**src/rtl/cic_demix_decim.sv**
```systemverilog
// Receive-side LO demixer followed by an N-stage CIC decimator (decimate by R).
// Emits one OUT_W-bit floor-truncated sample per R accepted inputs.
module cic_demix_decim #(
  parameter int unsigned IN_W  = 20,
  parameter int unsigned OUT_W = 20,
  parameter int unsigned R     = 50,
  parameter int unsigned N     = 3
) (
  input  logic                   clock,
  input  logic                   reset,
  input  logic                   in_valid,
  input  logic [IN_W-1:0]        d_in,
  input  logic [1:0]             lo,
  output logic                   out_valid,
  output logic [OUT_W-1:0]       d_out,
  output logic [$clog2(R)-1:0]   phase
);

  localparam int unsigned CW = $clog2(R);
  localparam int unsigned MW = IN_W + 1;
  localparam int unsigned W  = MW + N * CW;
  localparam int unsigned SH = W - OUT_W;

  logic signed [MW-1:0] din_ext_c;
  logic signed [MW-1:0] mix_c;
  logic signed [W-1:0]  mix_w_c;
  logic signed [W-1:0]  integ [N];
  logic signed [W-1:0]  dly [N];
  logic signed [W-1:0]  stage_in_c [N];
  logic signed [W-1:0]  comb_out_c;
  logic                 dump;

  // One extra bit so that negating the most negative input cannot overflow.
  assign din_ext_c = {d_in[IN_W-1], d_in};

  always_comb begin : demix
    mix_c = '0;
    case (lo)
      2'b01:   mix_c = din_ext_c;
      2'b10:   mix_c = -din_ext_c;
      default: mix_c = '0;
    endcase
  end

  assign mix_w_c = {{(W - MW){mix_c[MW-1]}}, mix_c};

  // Integrator chain: modular arithmetic, each stage adds the previous stage's old value.
  always_ff @(posedge clock or posedge reset) begin : integrators
    if (reset) begin
      for (int k = 0; k < N; k++) integ[k] <= '0;
    end else if (in_valid) begin
      integ[0] <= integ[0] + mix_w_c;
      for (int k = 1; k < N; k++) integ[k] <= integ[k] + integ[k-1];
    end
  end

  // Comb chain evaluated combinationally from the last integrator at the dump edge.
  always_comb begin : comb_chain
    logic signed [W-1:0] acc_c;
    acc_c = integ[N-1];
    for (int k = 0; k < N; k++) begin
      stage_in_c[k] = acc_c;
      acc_c = acc_c - dly[k];
    end
    comb_out_c = acc_c;
  end

  always_ff @(posedge clock or posedge reset) begin : comb_delays
    if (reset) begin
      for (int k = 0; k < N; k++) dly[k] <= '0;
    end else if (dump) begin
      for (int k = 0; k < N; k++) dly[k] <= stage_in_c[k];
    end
  end

  // Phase counts accepted samples only; the wrap edge raises dump for one cycle.
  always_ff @(posedge clock or posedge reset) begin : control
    if (reset) begin
      phase     <= '0;
      dump      <= 1'b0;
      out_valid <= 1'b0;
      d_out     <= '0;
    end else begin
      out_valid <= dump;
      dump      <= 1'b0;
      if (dump) d_out <= OUT_W'(comb_out_c >>> SH);
      if (in_valid) begin
        if (phase == CW'(R - 1)) begin
          phase <= '0;
          dump  <= 1'b1;
        end else begin
          phase <= phase + CW'(1);
        end
      end
    end
  end

endmodule

```
**config.mk**
```make
export PLATFORM = asap7
export DESIGN_NAME = cic_demix_decim
export DESIGN_NICKNAME = d
export VERILOG_FILES = /design/src/rtl/cic_demix_decim.sv
export SDC_FILE = /design/constraint.sdc
export NUM_CORES = 1
export LEC_CHECK = 0
export ABC_AREA = 1
export BUFFER_PORTS_ARGS = -buffer_cell BUFx3_ASAP7_75t_R
export CAP_MARGIN = 20
export CORE_ASPECT_RATIO = 1.5
export CORE_MARGIN = 0.75
export CORE_UTILIZATION = 45
export CORNER = TC
export DETAILED_ROUTE_END_ITERATION = 8
export PLACE_DENSITY_LB_ADDON = 0.08
export SYNTH_ARGS = -nofsm -noshare
export SYNTH_HDL_FRONTEND = slang
export SYNTH_SLANG_ARGS = --single-unit
```
**constraint.sdc**
```tcl
# times in ps, capacitances in fF
create_clock -name clock -period 1230 [get_ports clock]
set_clock_uncertainty 20 [all_clocks]
set_input_delay 61.5 -clock clock [delete_from_list [all_inputs] [get_ports clock]]
set_output_delay 61.5 -clock clock [all_outputs]
set_load 3 [all_outputs]
```
# After elaboration in Yosys (flattened, before gate mapping)
# Cells that the tools add are included.
# op_classes
shifts,0
multipliers,0
n_div,0
n_mux,4
order_cmp,0
bitwise,0
eq_ne,3
n_reduce_logical,0
addsub,8
# ops
operator,n
$sub 39x39->39,3
$add 39x39->39,2
$pmux 21 s2,1
$add 39x21->39,1
$neg 20->21,1
$add 6x1->6 const B,1
$eq 6x6->1 const B,1
$mux 6,1
$eq 2x1->1 const B,1
$eq 2x2->1 const B,1
$mux 1,2
# totals
ff_bits,262
romBits,0
input_bits,25
out_inout_bits,27
ramBits,0
memories,0
latchBits,0

# Logic depth before layout (Yosys ltp)
# Gate-level depths: netlist of the first run.
# depth
depth_word,3
ltp_mapped,34
ltp_nobuf,34

# Least setup slack after synthesis of the first run
# No wires, ideal clock.
# synth_path
path_type,register -> register
start,reg integ[0] (netlist name)
end,reg d_out[19]
path_stages_with_launch,33
setup_slack_ps,368.8
setup_time_ps,22.5
arrival_time_ps,818.7
required_ps,1187.5
cell_sequence,DFFASRHQNx1 > BUFx4f > NAND2x1 > INVx1 > FAx1 > INVx1 > NOR2x1 > OAI21x1 > OAI21x1 > AOI21x1 > OAI21x1 > NOR2x1 > OAI21x1 > NAND2x2 > NOR2x2 > AOI21x1 > OAI21x1 > INVx2 > AOI21x1 > NOR2x1 > INVx1 > AO221x1 > AND2x2 > AO21x1 > FAx1 > XNOR2x2 > INVx1 > NOR3x1 > NAND3x1 > AOI21x1 > NOR3x1 > OAI21x1 > NAND2x1
# synth_via
elab_chain_cells,3
# synth_rtl
item,line,source
"start, declared",27,logic signed [W-1:0] integ [N];
$sub 39x39->39 (3 in series),63,acc_c = acc_c - dly[k];
"end signal, assigned",86,if (dump) d_out <= OUT_W'(comb_out_c >>> SH);
"end, declared",15,"output logic [OUT_W-1:0] d_out,"
# Every way passes these cells.
# A chain may end at the register's enable or synchronous reset.

# Worst setup path after layout of the first run
# Same ends and word-level chain as after synthesis.

==> results.toml, run 1 <==
[final_layout]
nets = 3985
design_area_um2 = 462
diodes = 0
drive_gt1_share_pct = 19.4
area_growth_pct = 5.82
final_cell_mix = "592 x NOR2x1, 500 x INVx1, 356 x NAND2x1"
nFillCells = 5538
layout_commonest_cell = "NOR2x1"

[synth]
synth_cell_types = 43
synth_warnings = 1
synth-seq-cells = 262
yosys.area.top_type_share_pct = 22.8
ys.flop_type = "DFFASRHQNx1"
synth_area_um2 = 436
yosysTopAreaCell = "DFFASRHQNx1"
syn_inst = 3723
avgSynthCellArea_um2 = 0.117
synth_area_leaders = "DFFASRHQNx1 23%, NOR2x1 12%, AOI21x1 9.3%"
ys_seq_area_share_pct = 22.8
synthArstFlopShare_pct = 100

[global_route]
grt_start_max_net_pins = 124
track_usage_pct = 9.04
grt_pass1_vias = 26900
grt_pass1_wl_um = 12900
grt.overflow.total = 0

[routing]
firstDrtPassIters = 4
detail_route.wl_per_cell_um = 1.82
viasPerCell = 6.60
vias = 28400
detail_route.iter0.violations = 333
drc_errors = 0
finalWirelength_um = 7860
antenna_left = 0

[clock_tree]
cts_resized = 0
clock_path_buffers = 3
hold_buffers = 6
cts_root_buf = "BUFx8"
clk_latency_ps = 90
postCtsSetupRepairBufs = 0
cts_buffers = 17
clk_pin_slew_ps = 20
htreeDepth = 1
tritoncts = "built"
clock-sinks = 262

[critical_path]
critPathBufInv = 5
rr_startpoint = "integ[0]"
cp.arrival_ps = 1016
path_max_fanout = 6
cp.required_ps = 1274
r2r_slack_ps = 259
cp_slowest_stage_delay_ps = 89
critical_path_class = "flip-flop to flip-flop"
end_kind = "flip-flop"
reg2regPathDepth = 31
critPathMostFrequentCell = "OAI21x1"
r2r-end = "d_out[19]"
startpoint_type = "flip-flop"
slowest_stage = "DFFASRHQNx1"
crit_family = "compound AO/OA/AOI/OAI gates"

[worst_hold_path]
hp-start = "d_in[1]"
whs_endpoint = "integ[79]"
min_path_cells = 5
hp-class = "input port to flip-flop"

[placed_design]
hpwl_um = 6580
gp_congestion = 0.559
placed_cell_area_um2 = 454
dp_slack_ps = 262
port_buffers = 51

[sta]
grt_setup_unrepaired = "false"
setup_viol = 0
fin_crit_ps = 971
holdWs_ps = 17.1
setup_ws_ps = 259
max_clock_freq_mhz = 1030
slew_viol_final = 0
period_share_pct = 79.0
slew_headroom_pct = 13.5
setup-tns-final_ps = 0
hold_violations = 0
tightest_slew_ps = 277

[floorplanning]
fp.coreArea_um2 = 959
die_x_um = 26.9
die_area_mm2 = 0.00107
start_util_pct = 45.5
io_pins = 52
num_rows = 140
fp.dieH_um = 39.6

[run]
max_cap_violations = 0

[outcome]
outcome = "finished, final reports clean"
Yosys cell counts (all sizes together), types with 2 or more instances:
cell / count
XNOR2: 63
OA21: 74
OA22: 2
FA: 9
OAI21: 322
NOR3: 32
AND3: 50
AND2: 152
NAND2: 388
MAJ: 18
AOI22: 10
NAND3: 50
AOI21: 347
BUF: 119
AO22: 3
INV: 534
AO21: 347
NOR2: 629
DFFASRHQN: 262
AO221: 18
OR2: 19
OR3: 14
AOI211: 7
AO31: 2
XOR2: 239
OAI22: 6
logic make-up after synthesis:
logic type	synth area share, %
DFF	22.8
AOI/OAI and AO/OA	28.4
xor gates and xnor gates	11.1
other	0.0100
adders and majority gates	0.963
buffers and inverters	7.63
and+or+nand+nor	29.1
layout make-up:
class	count	area (um^2)	share of cell area [%]
Tie cell	262	11.5	2.48
Inverter	534	24.0	5.20
Clock buffer	22	5.85	1.27
Tap cell	351	10.2	2.22
Multi-Input combinational cell	2807	304	65.8
Clock inverter	6	0.991	0.215
Timing Repair Buffer	67	6.15	1.33
Sequential cell	262	99.3	21.5
flip-flops by register name, summed over array words and instances, names as in the netlist:
register and count:
d_out 20, dly 117, dump 1, integ 117, out_valid 1, phase 6
worst max path at each step:
stage	startpoint	end	slack, ps	cells past startpoint
floorplan	integ[0]	d_out[19]	369	32
global placement	integ[0]	d_out[19]	276	31
detailed placement	integ[0]	d_out[19]	262	31
CTS	integ[0]	d_out[19]	257	31
global route	integ[0]	d_out[19]	214	31
finish	integ[0]	d_out[19]	259	31
worst min-delay path: stages:
cell and delay, ps:
BUFx3 16, OAI21x1 7, AO21x1 21, FAx1 15, AO21x1 21
metal layers:
layer	vias up	GRT usage [%]	wire, um
M5	0	1.05	89
M2	15900	19.0	2980
M3	435	22.3	4600
M6	0	0	0
M1	12100	-	-
M4	51	0.709	197
M7	-	0	0
metrics by stage:
stage	utilization, %	instances
floorplan	-	3984
global placement	47.4	4277
detailed placement	47.4	4277
CTS	48.1	4311
global route	48.1	4311
finish	48.1	4311
Power of run 1 is left out: the tool's default activity adds up to more than one toggle a clock period on the data nets, which glitch-free logic cannot reach.
==> inputs of run 2 (changes only) <==
--- a/config.mk
+++ b/config.mk
@@ -5,7 +5,7 @@
 export SDC_FILE = /design/constraint.sdc
 export NUM_CORES = 1
 export LEC_CHECK = 0
-export ABC_AREA = 1
+export ABC_AREA = 0
 export BUFFER_PORTS_ARGS = -buffer_cell BUFx3_ASAP7_75t_R
 export CAP_MARGIN = 20
 export CORE_ASPECT_RATIO = 1.5
==> constraint.sdc (replaced) <==
# times in ps, capacitances in fF
create_clock -name clock -period 1010 [get_ports clock]
set_clock_uncertainty 20 [all_clocks]
set_input_delay 50.5 -clock clock [delete_from_list [all_inputs] [get_ports clock]]
set_output_delay 50.5 -clock clock [all_outputs]
set_load 3 [all_outputs]
==> run 2 against run 1 <==
Net effect: clock-buffer cell count rose by 1; synthesized cell count fell by 13%; critical endpoint unchanged; utilization fell by 0.75 points; largest cell class unchanged; via count rose by 0.74%; highest routed layer unchanged; critical path type unchanged.
==> results.toml, run 2 <==
[outcome]
outcome = "finished, final reports clean"

[floorplanning]
io_pins = 52
fp.coreArea_um2 = 932
num_rows = 138
start_util_pct = 45.5
fp.dieH_um = 39.1
die_area_mm2 = 0.00104
die_x_um = 26.6

[routing]
detail_route.iter0.violations = 513
firstDrtPassIters = 6
antenna_left = 0
drc_errors = 0
finalWirelength_um = 7920
detail_route.wl_per_cell_um = 2.15
vias = 28600
viasPerCell = 7.76

[synth]
ys_seq_area_share_pct = 23.4
synth_area_leaders = "DFFASRHQNx1 23%, XNOR2x2 11%, AND2x2 5.8%"
synth_warnings = 1
ys.flop_type = "DFFASRHQNx1"
synth-seq-cells = 262
synth_most_common_cell = "XNOR2x2"
avgSynthCellArea_um2 = 0.131
yosysTopAreaCell = "DFFASRHQNx1"
synthArstFlopShare_pct = 100
synth_cell_types = 58
yosys.area.top_type_share_pct = 23.4
synthTopCellsByCount = "287 x XNOR2x2, 280 x AND2x2, 263 x NAND2x1, 262 x DFFASRHQNx1, 204 x AO21x1"
syn_inst = 3239
synth_area_um2 = 424

[sta]
max_clock_freq_mhz = 1030
slew_headroom_pct = 3.07
period_share_pct = 96.1
fin_crit_ps = 970
setup_viol = 0
slew_viol_final = 0
grt_setup_unrepaired = "false"
holdWs_ps = 13.2
setup-tns-final_ps = 0
hold_violations = 0
tightest_slew_ps = 310

[critical_path]
cp.required_ps = 1053
cp.arrival_ps = 1013
startpoint_type = "flip-flop"
critical_path_class = "flip-flop to flip-flop"
end_kind = "flip-flop"
path_max_fanout = 9

[global_route]
grt.overflow.total = 0
grt_pass1_wl_um = 12800
track_usage_pct = 9.04
grt_start_max_net_pins = 141
grt_pass1_vias = 26700

[run]
max_cap_violations = 0

[final_layout]
area_growth_pct = 4.16
layout_commonest_cell = "XNOR2x2"
final_cell_mix = "287 x XNOR2x2, 280 x AND2x2, 263 x NAND2x1"
fin_cells = 3690
reg_top3 = "dly: 117 flops, integ: 117 flops, d_out: 20 flops"
utilization_pct = 47.4
nets = 3437
diodes = 0
drive_gt1_share_pct = 42.6

[clock_tree]
htreeDepth = 1
tritoncts = "built"
cts_resized = 0
cts_root_buf = "BUFx8"
hold_buffers = 7
clk_latency_ps = 92
clock-sinks = 262
cts_buffers = 17
clock_path_buffers = 3
clk_pin_slew_ps = 17
postCtsSetupRepairBufs = 0

[placed_design]
hpwl_um = 6110
dp.cells = 3653
port_buffers = 51
gp_congestion = 0.564

[worst_hold_path]
hp-class = "input port to flip-flop"
-- run 2: cell types whose count changed in the layout (fill, tap and decap cells not counted), sizes merged, moves of 122 or more --
cell,delta
INV,-329
AND2,+130
OR2,+122
NOR2,-546
OAI21,-249
NAND2,-125
AOI21,-302
XNOR2,+228
AO21,-137
-- run 2: metal layers --
layer / track usage (%) / routed length, um / up-vias
M3: 21.6 / 4480 / 727
M1: - / - / 11400
M2: 19.8 / 3060 / 16500
M7: 0 / 0 / -
M5: 1.11 / 97 / 0
M4: 0.728 / 285 / 57
M6: 0 / 0 / 0
-- run 2: layout make-up --
class / count / area, um^2
clock buffer: 23 / 5.85
clock inverter: 7 / 0.612
fill: 4823 / 490
inverter: 202 / 9.03
multi-input combinational: 2589 / 301
sequential: 262 / 99.3
tap: 276 / 8.05
tie: 262 / 11.5
timing repair buffer: 69 / 6.28
-- run 2: final timing paths --
path	from	to	slack, ps	cells after the start
min in group asynchronous	reset	dly[33]	23	6
worst max-delay path	dly[78]	d_out[19]	40	25
worst min-delay path	d_in[15]	integ[93]	13	5
max in group asynchronous	reset	dly[80]	809	7
worst max register to register	dly[78]	d_out[19]	40	25
worst min register to register	dly[3]	dly[3]	36	1
-- run 2: stage by stage --
stage / setup WS (ps) / area [um^2]
final: 39.9 / 441
after global routing: 18.9 / 441
after CTS: 40.7 / 441
after detailed placement: 50.2 / 434
after global placement: 60.5 / 434
after floorplan: 99.6 / 435
-- run 2: cell families after synthesis --
| logic type | Yosys count | synth area share (%) |
|---|---|---|
| other | 1 | 0.0103 |
| and+or+nand+nor | 1175 | 25.7 |
| adders and majority gates | 148 | 4.75 |
| AOI/OAI and AO/OA | 847 | 24.6 |
| DFF | 262 | 23.4 |
| buffers and inverters | 387 | 5.57 |
| xor gates and xnor gates | 419 | 15.9 |
-- run 2: critical path: stages (launching register included) --
cell	delay [ps]
DFFASRHQNx1	74
INVx1	20
AND2x2	24
FAx1	80
AO21x1	40
OA22x2	28
MAJx2	34
OA211x2	38
OR4x1	47
AO31x2	31
AO211x2	31
AO31x2	37
AO21x1	32
AO21x1	40
AO21x1	35
AO21x1	29
MAJx2	30
MAJx2	29
FAx1	57
INVx1	23
OR2x2	29
AND2x2	20
OA211x2	35
OR3x1	34
AO21x1	25
AOI221x1	15
Power of run 2 is left out for the same reason.
==> inputs of run 3 (changes only) <==
--- a/config.mk
+++ b/config.mk
@@ -13,6 +13,7 @@
 export CORE_UTILIZATION = 45
 export CORNER = TC
 export DETAILED_ROUTE_END_ITERATION = 8
+export GPL_TIMING_DRIVEN = 0
 export PLACE_DENSITY_LB_ADDON = 0.08
 export SYNTH_ARGS = -nofsm -noshare
 export SYNTH_HDL_FRONTEND = slang
==> run 3 against run 2 <==
Net effect: sequential share of layout area down 0.76 points; maximum frequency fell by 0.23%; cell area up 3.5%; sequential cell count unchanged; non-clock buffer count up 176; critical path depth increased by 1; first-iteration DRC count fell by 3.1%; global-route usage rose by 1.2 points; setup slack worse by 2.2 ps; via count grew 4.4%; die area stayed put.
==> results.toml, run 3 (synthesis results as in run 2) <==
[sta]
setup_viol = 0
slew_viol_final = 0
max_clock_freq_mhz = 1030
hold_violations = 0
period_share_pct = 96.3
tightest_slew_ps = 172
slew_headroom_pct = 46.3
fin_crit_ps = 972
grt_setup_unrepaired = "false"

[critical_path]
critical_path_class = "flip-flop to flip-flop"
end_kind = "flip-flop"
path_max_fanout = 9
startpoint_type = "flip-flop"
cp.arrival_ps = 1018
cp.required_ps = 1056

[final_layout]
drive_gt1_share_pct = 45.3
diodes = 0
layout_commonest_cell = "XNOR2x2"
final_cell_mix = "287 x XNOR2x2, 280 x AND2x2, 263 x NAND2x1"
reg_top3 = "dly: 117 flops, integ: 117 flops, d_out: 20 flops"
area_growth_pct = 7.78
nets = 3613
nFillCells = 4848
fin_cells = 3866

[clock_tree]
clock-sinks = 262
cts_root_buf = "BUFx8"
clock_path_buffers = 3
htreeDepth = 1
cts_resized = 0
tritoncts = "built"
clk_latency_ps = 91
clk_pin_slew_ps = 16
cts_buffers = 17

[placed_design]
gp_congestion = 0.571
port_buffers = 45
dp.cells = 3826
hpwl_um = 7290

[outcome]
outcome = "finished, final reports clean"

[floorplanning]
fp.coreArea_um2 = 932
num_rows = 138
die_x_um = 26.6
fp.dieH_um = 39.1
start_util_pct = 45.5
io_pins = 52
die_area_mm2 = 0.00104

[routing]
route.m3.wl_um = 5280
vias = 29900
viasPerCell = 7.74
detail_route.wl_per_cell_um = 2.32
dr_wl_m4_um = 379
finalWirelength_um = 8990
antenna_left = 0
firstDrtPassIters = 5
wl_m2_um = 3160
detail_route.iter0.violations = 497
drc_errors = 0
highest_layer = "M5"

[global_route]
grt_start_max_net_pins = 54
track_usage_pct = 10.2
grt_pass1_vias = 27600
grt_pass1_wl_um = 13900
grt.overflow.total = 0

[run]
max_cap_violations = 0

[worst_hold_path]
hp-class = "input port to flip-flop"
run 3: per-stage QoR:
step / setup TNS (ps) / hold WS [ps] / area, um^2 / util [%] / setup slack (ps)
2_1_floorplan: 0 / 34.5 / 435 / - / 99.6
3_3_place_gp: -8077 / 36.5 / 447 / 48.0 / -57.1
3_5_place_dp: 0 / 37.0 / 449 / 48.2 / 1.82
4_1_cts: 0 / 4.47 / 456 / 49.0 / 19.2
5_1_grt: 0 / 7.38 / 457 / 49.0 / 14.2
6_report: 0 / 12.3 / 457 / 49.0 / 37.7
run 3: final timing paths:
check	startpoint	end	slack (ps)	depth (start not counted)
hold reg to reg	dly[3]	dly[3]	36	1
setup reg to reg	integ[0]	d_out[19]	38	26
setup / recovery	integ[0]	d_out[19]	38	26
min in group asynchronous	reset	dly[75]	21	6
max in group asynchronous	reset	integ[40]	846	7
hold / removal	in_valid	integ[76]	12	4
run 3: repair_timing:
item                       4_1_cts  5_1_grt
setup buffers                    2        2
setup endpoints to repair        1        1
hold endpoints to repair        38        0
pin swaps                        0        1
hold buffers                     6        0
run 3: per-layer routing:
layer  track usage [%]  up-vias
M1                   -    11700
M2                20.7    17100
M3                25.6      950
M4               0.862      105
M5                1.50        0
M6                   0        0
M7                   0        -
run 3: cell type report:
cell class | instances | area (um^2) | area share (%)
well taps | 276 | 8.05 | 1.76
clock buffers | 24 | 6.09 | 1.33
plain buffers | 185 | 14.7 | 3.21
flip-flops and latches | 262 | 99.3 | 21.8
multi-input cells | 2589 | 301 | 65.8
tie cells | 262 | 11.5 | 2.51
inverters | 202 | 8.98 | 1.97
repair buffers | 60 | 6.79 | 1.49
clock inverters | 6 | 0.569 | 0.125
run 3: worst max-delay path, stage by stage, from the launching register on:
cell and delay [ps]:
DFFASRHQNx1 84, AND2x2 35, FAx1 59, BUFx3 27, AO21x1 21, OA22x2 27
MAJx2 34, OA211x2 39, OR4x1 47, AO31x2 30, AO211x2 30, AO31x2 38
AO21x1 32, AO21x1 39, AO21x1 49, AO21x1 37, MAJx2 31, MAJx2 31
FAx1 36, BUFx3 26, INVx1 12, OR2x2 25, AND2x2 20, OA211x2 34
OR3x1 34, AO21x1 26, AOI221x1 14
Power of run 3 is left out for the same reason.
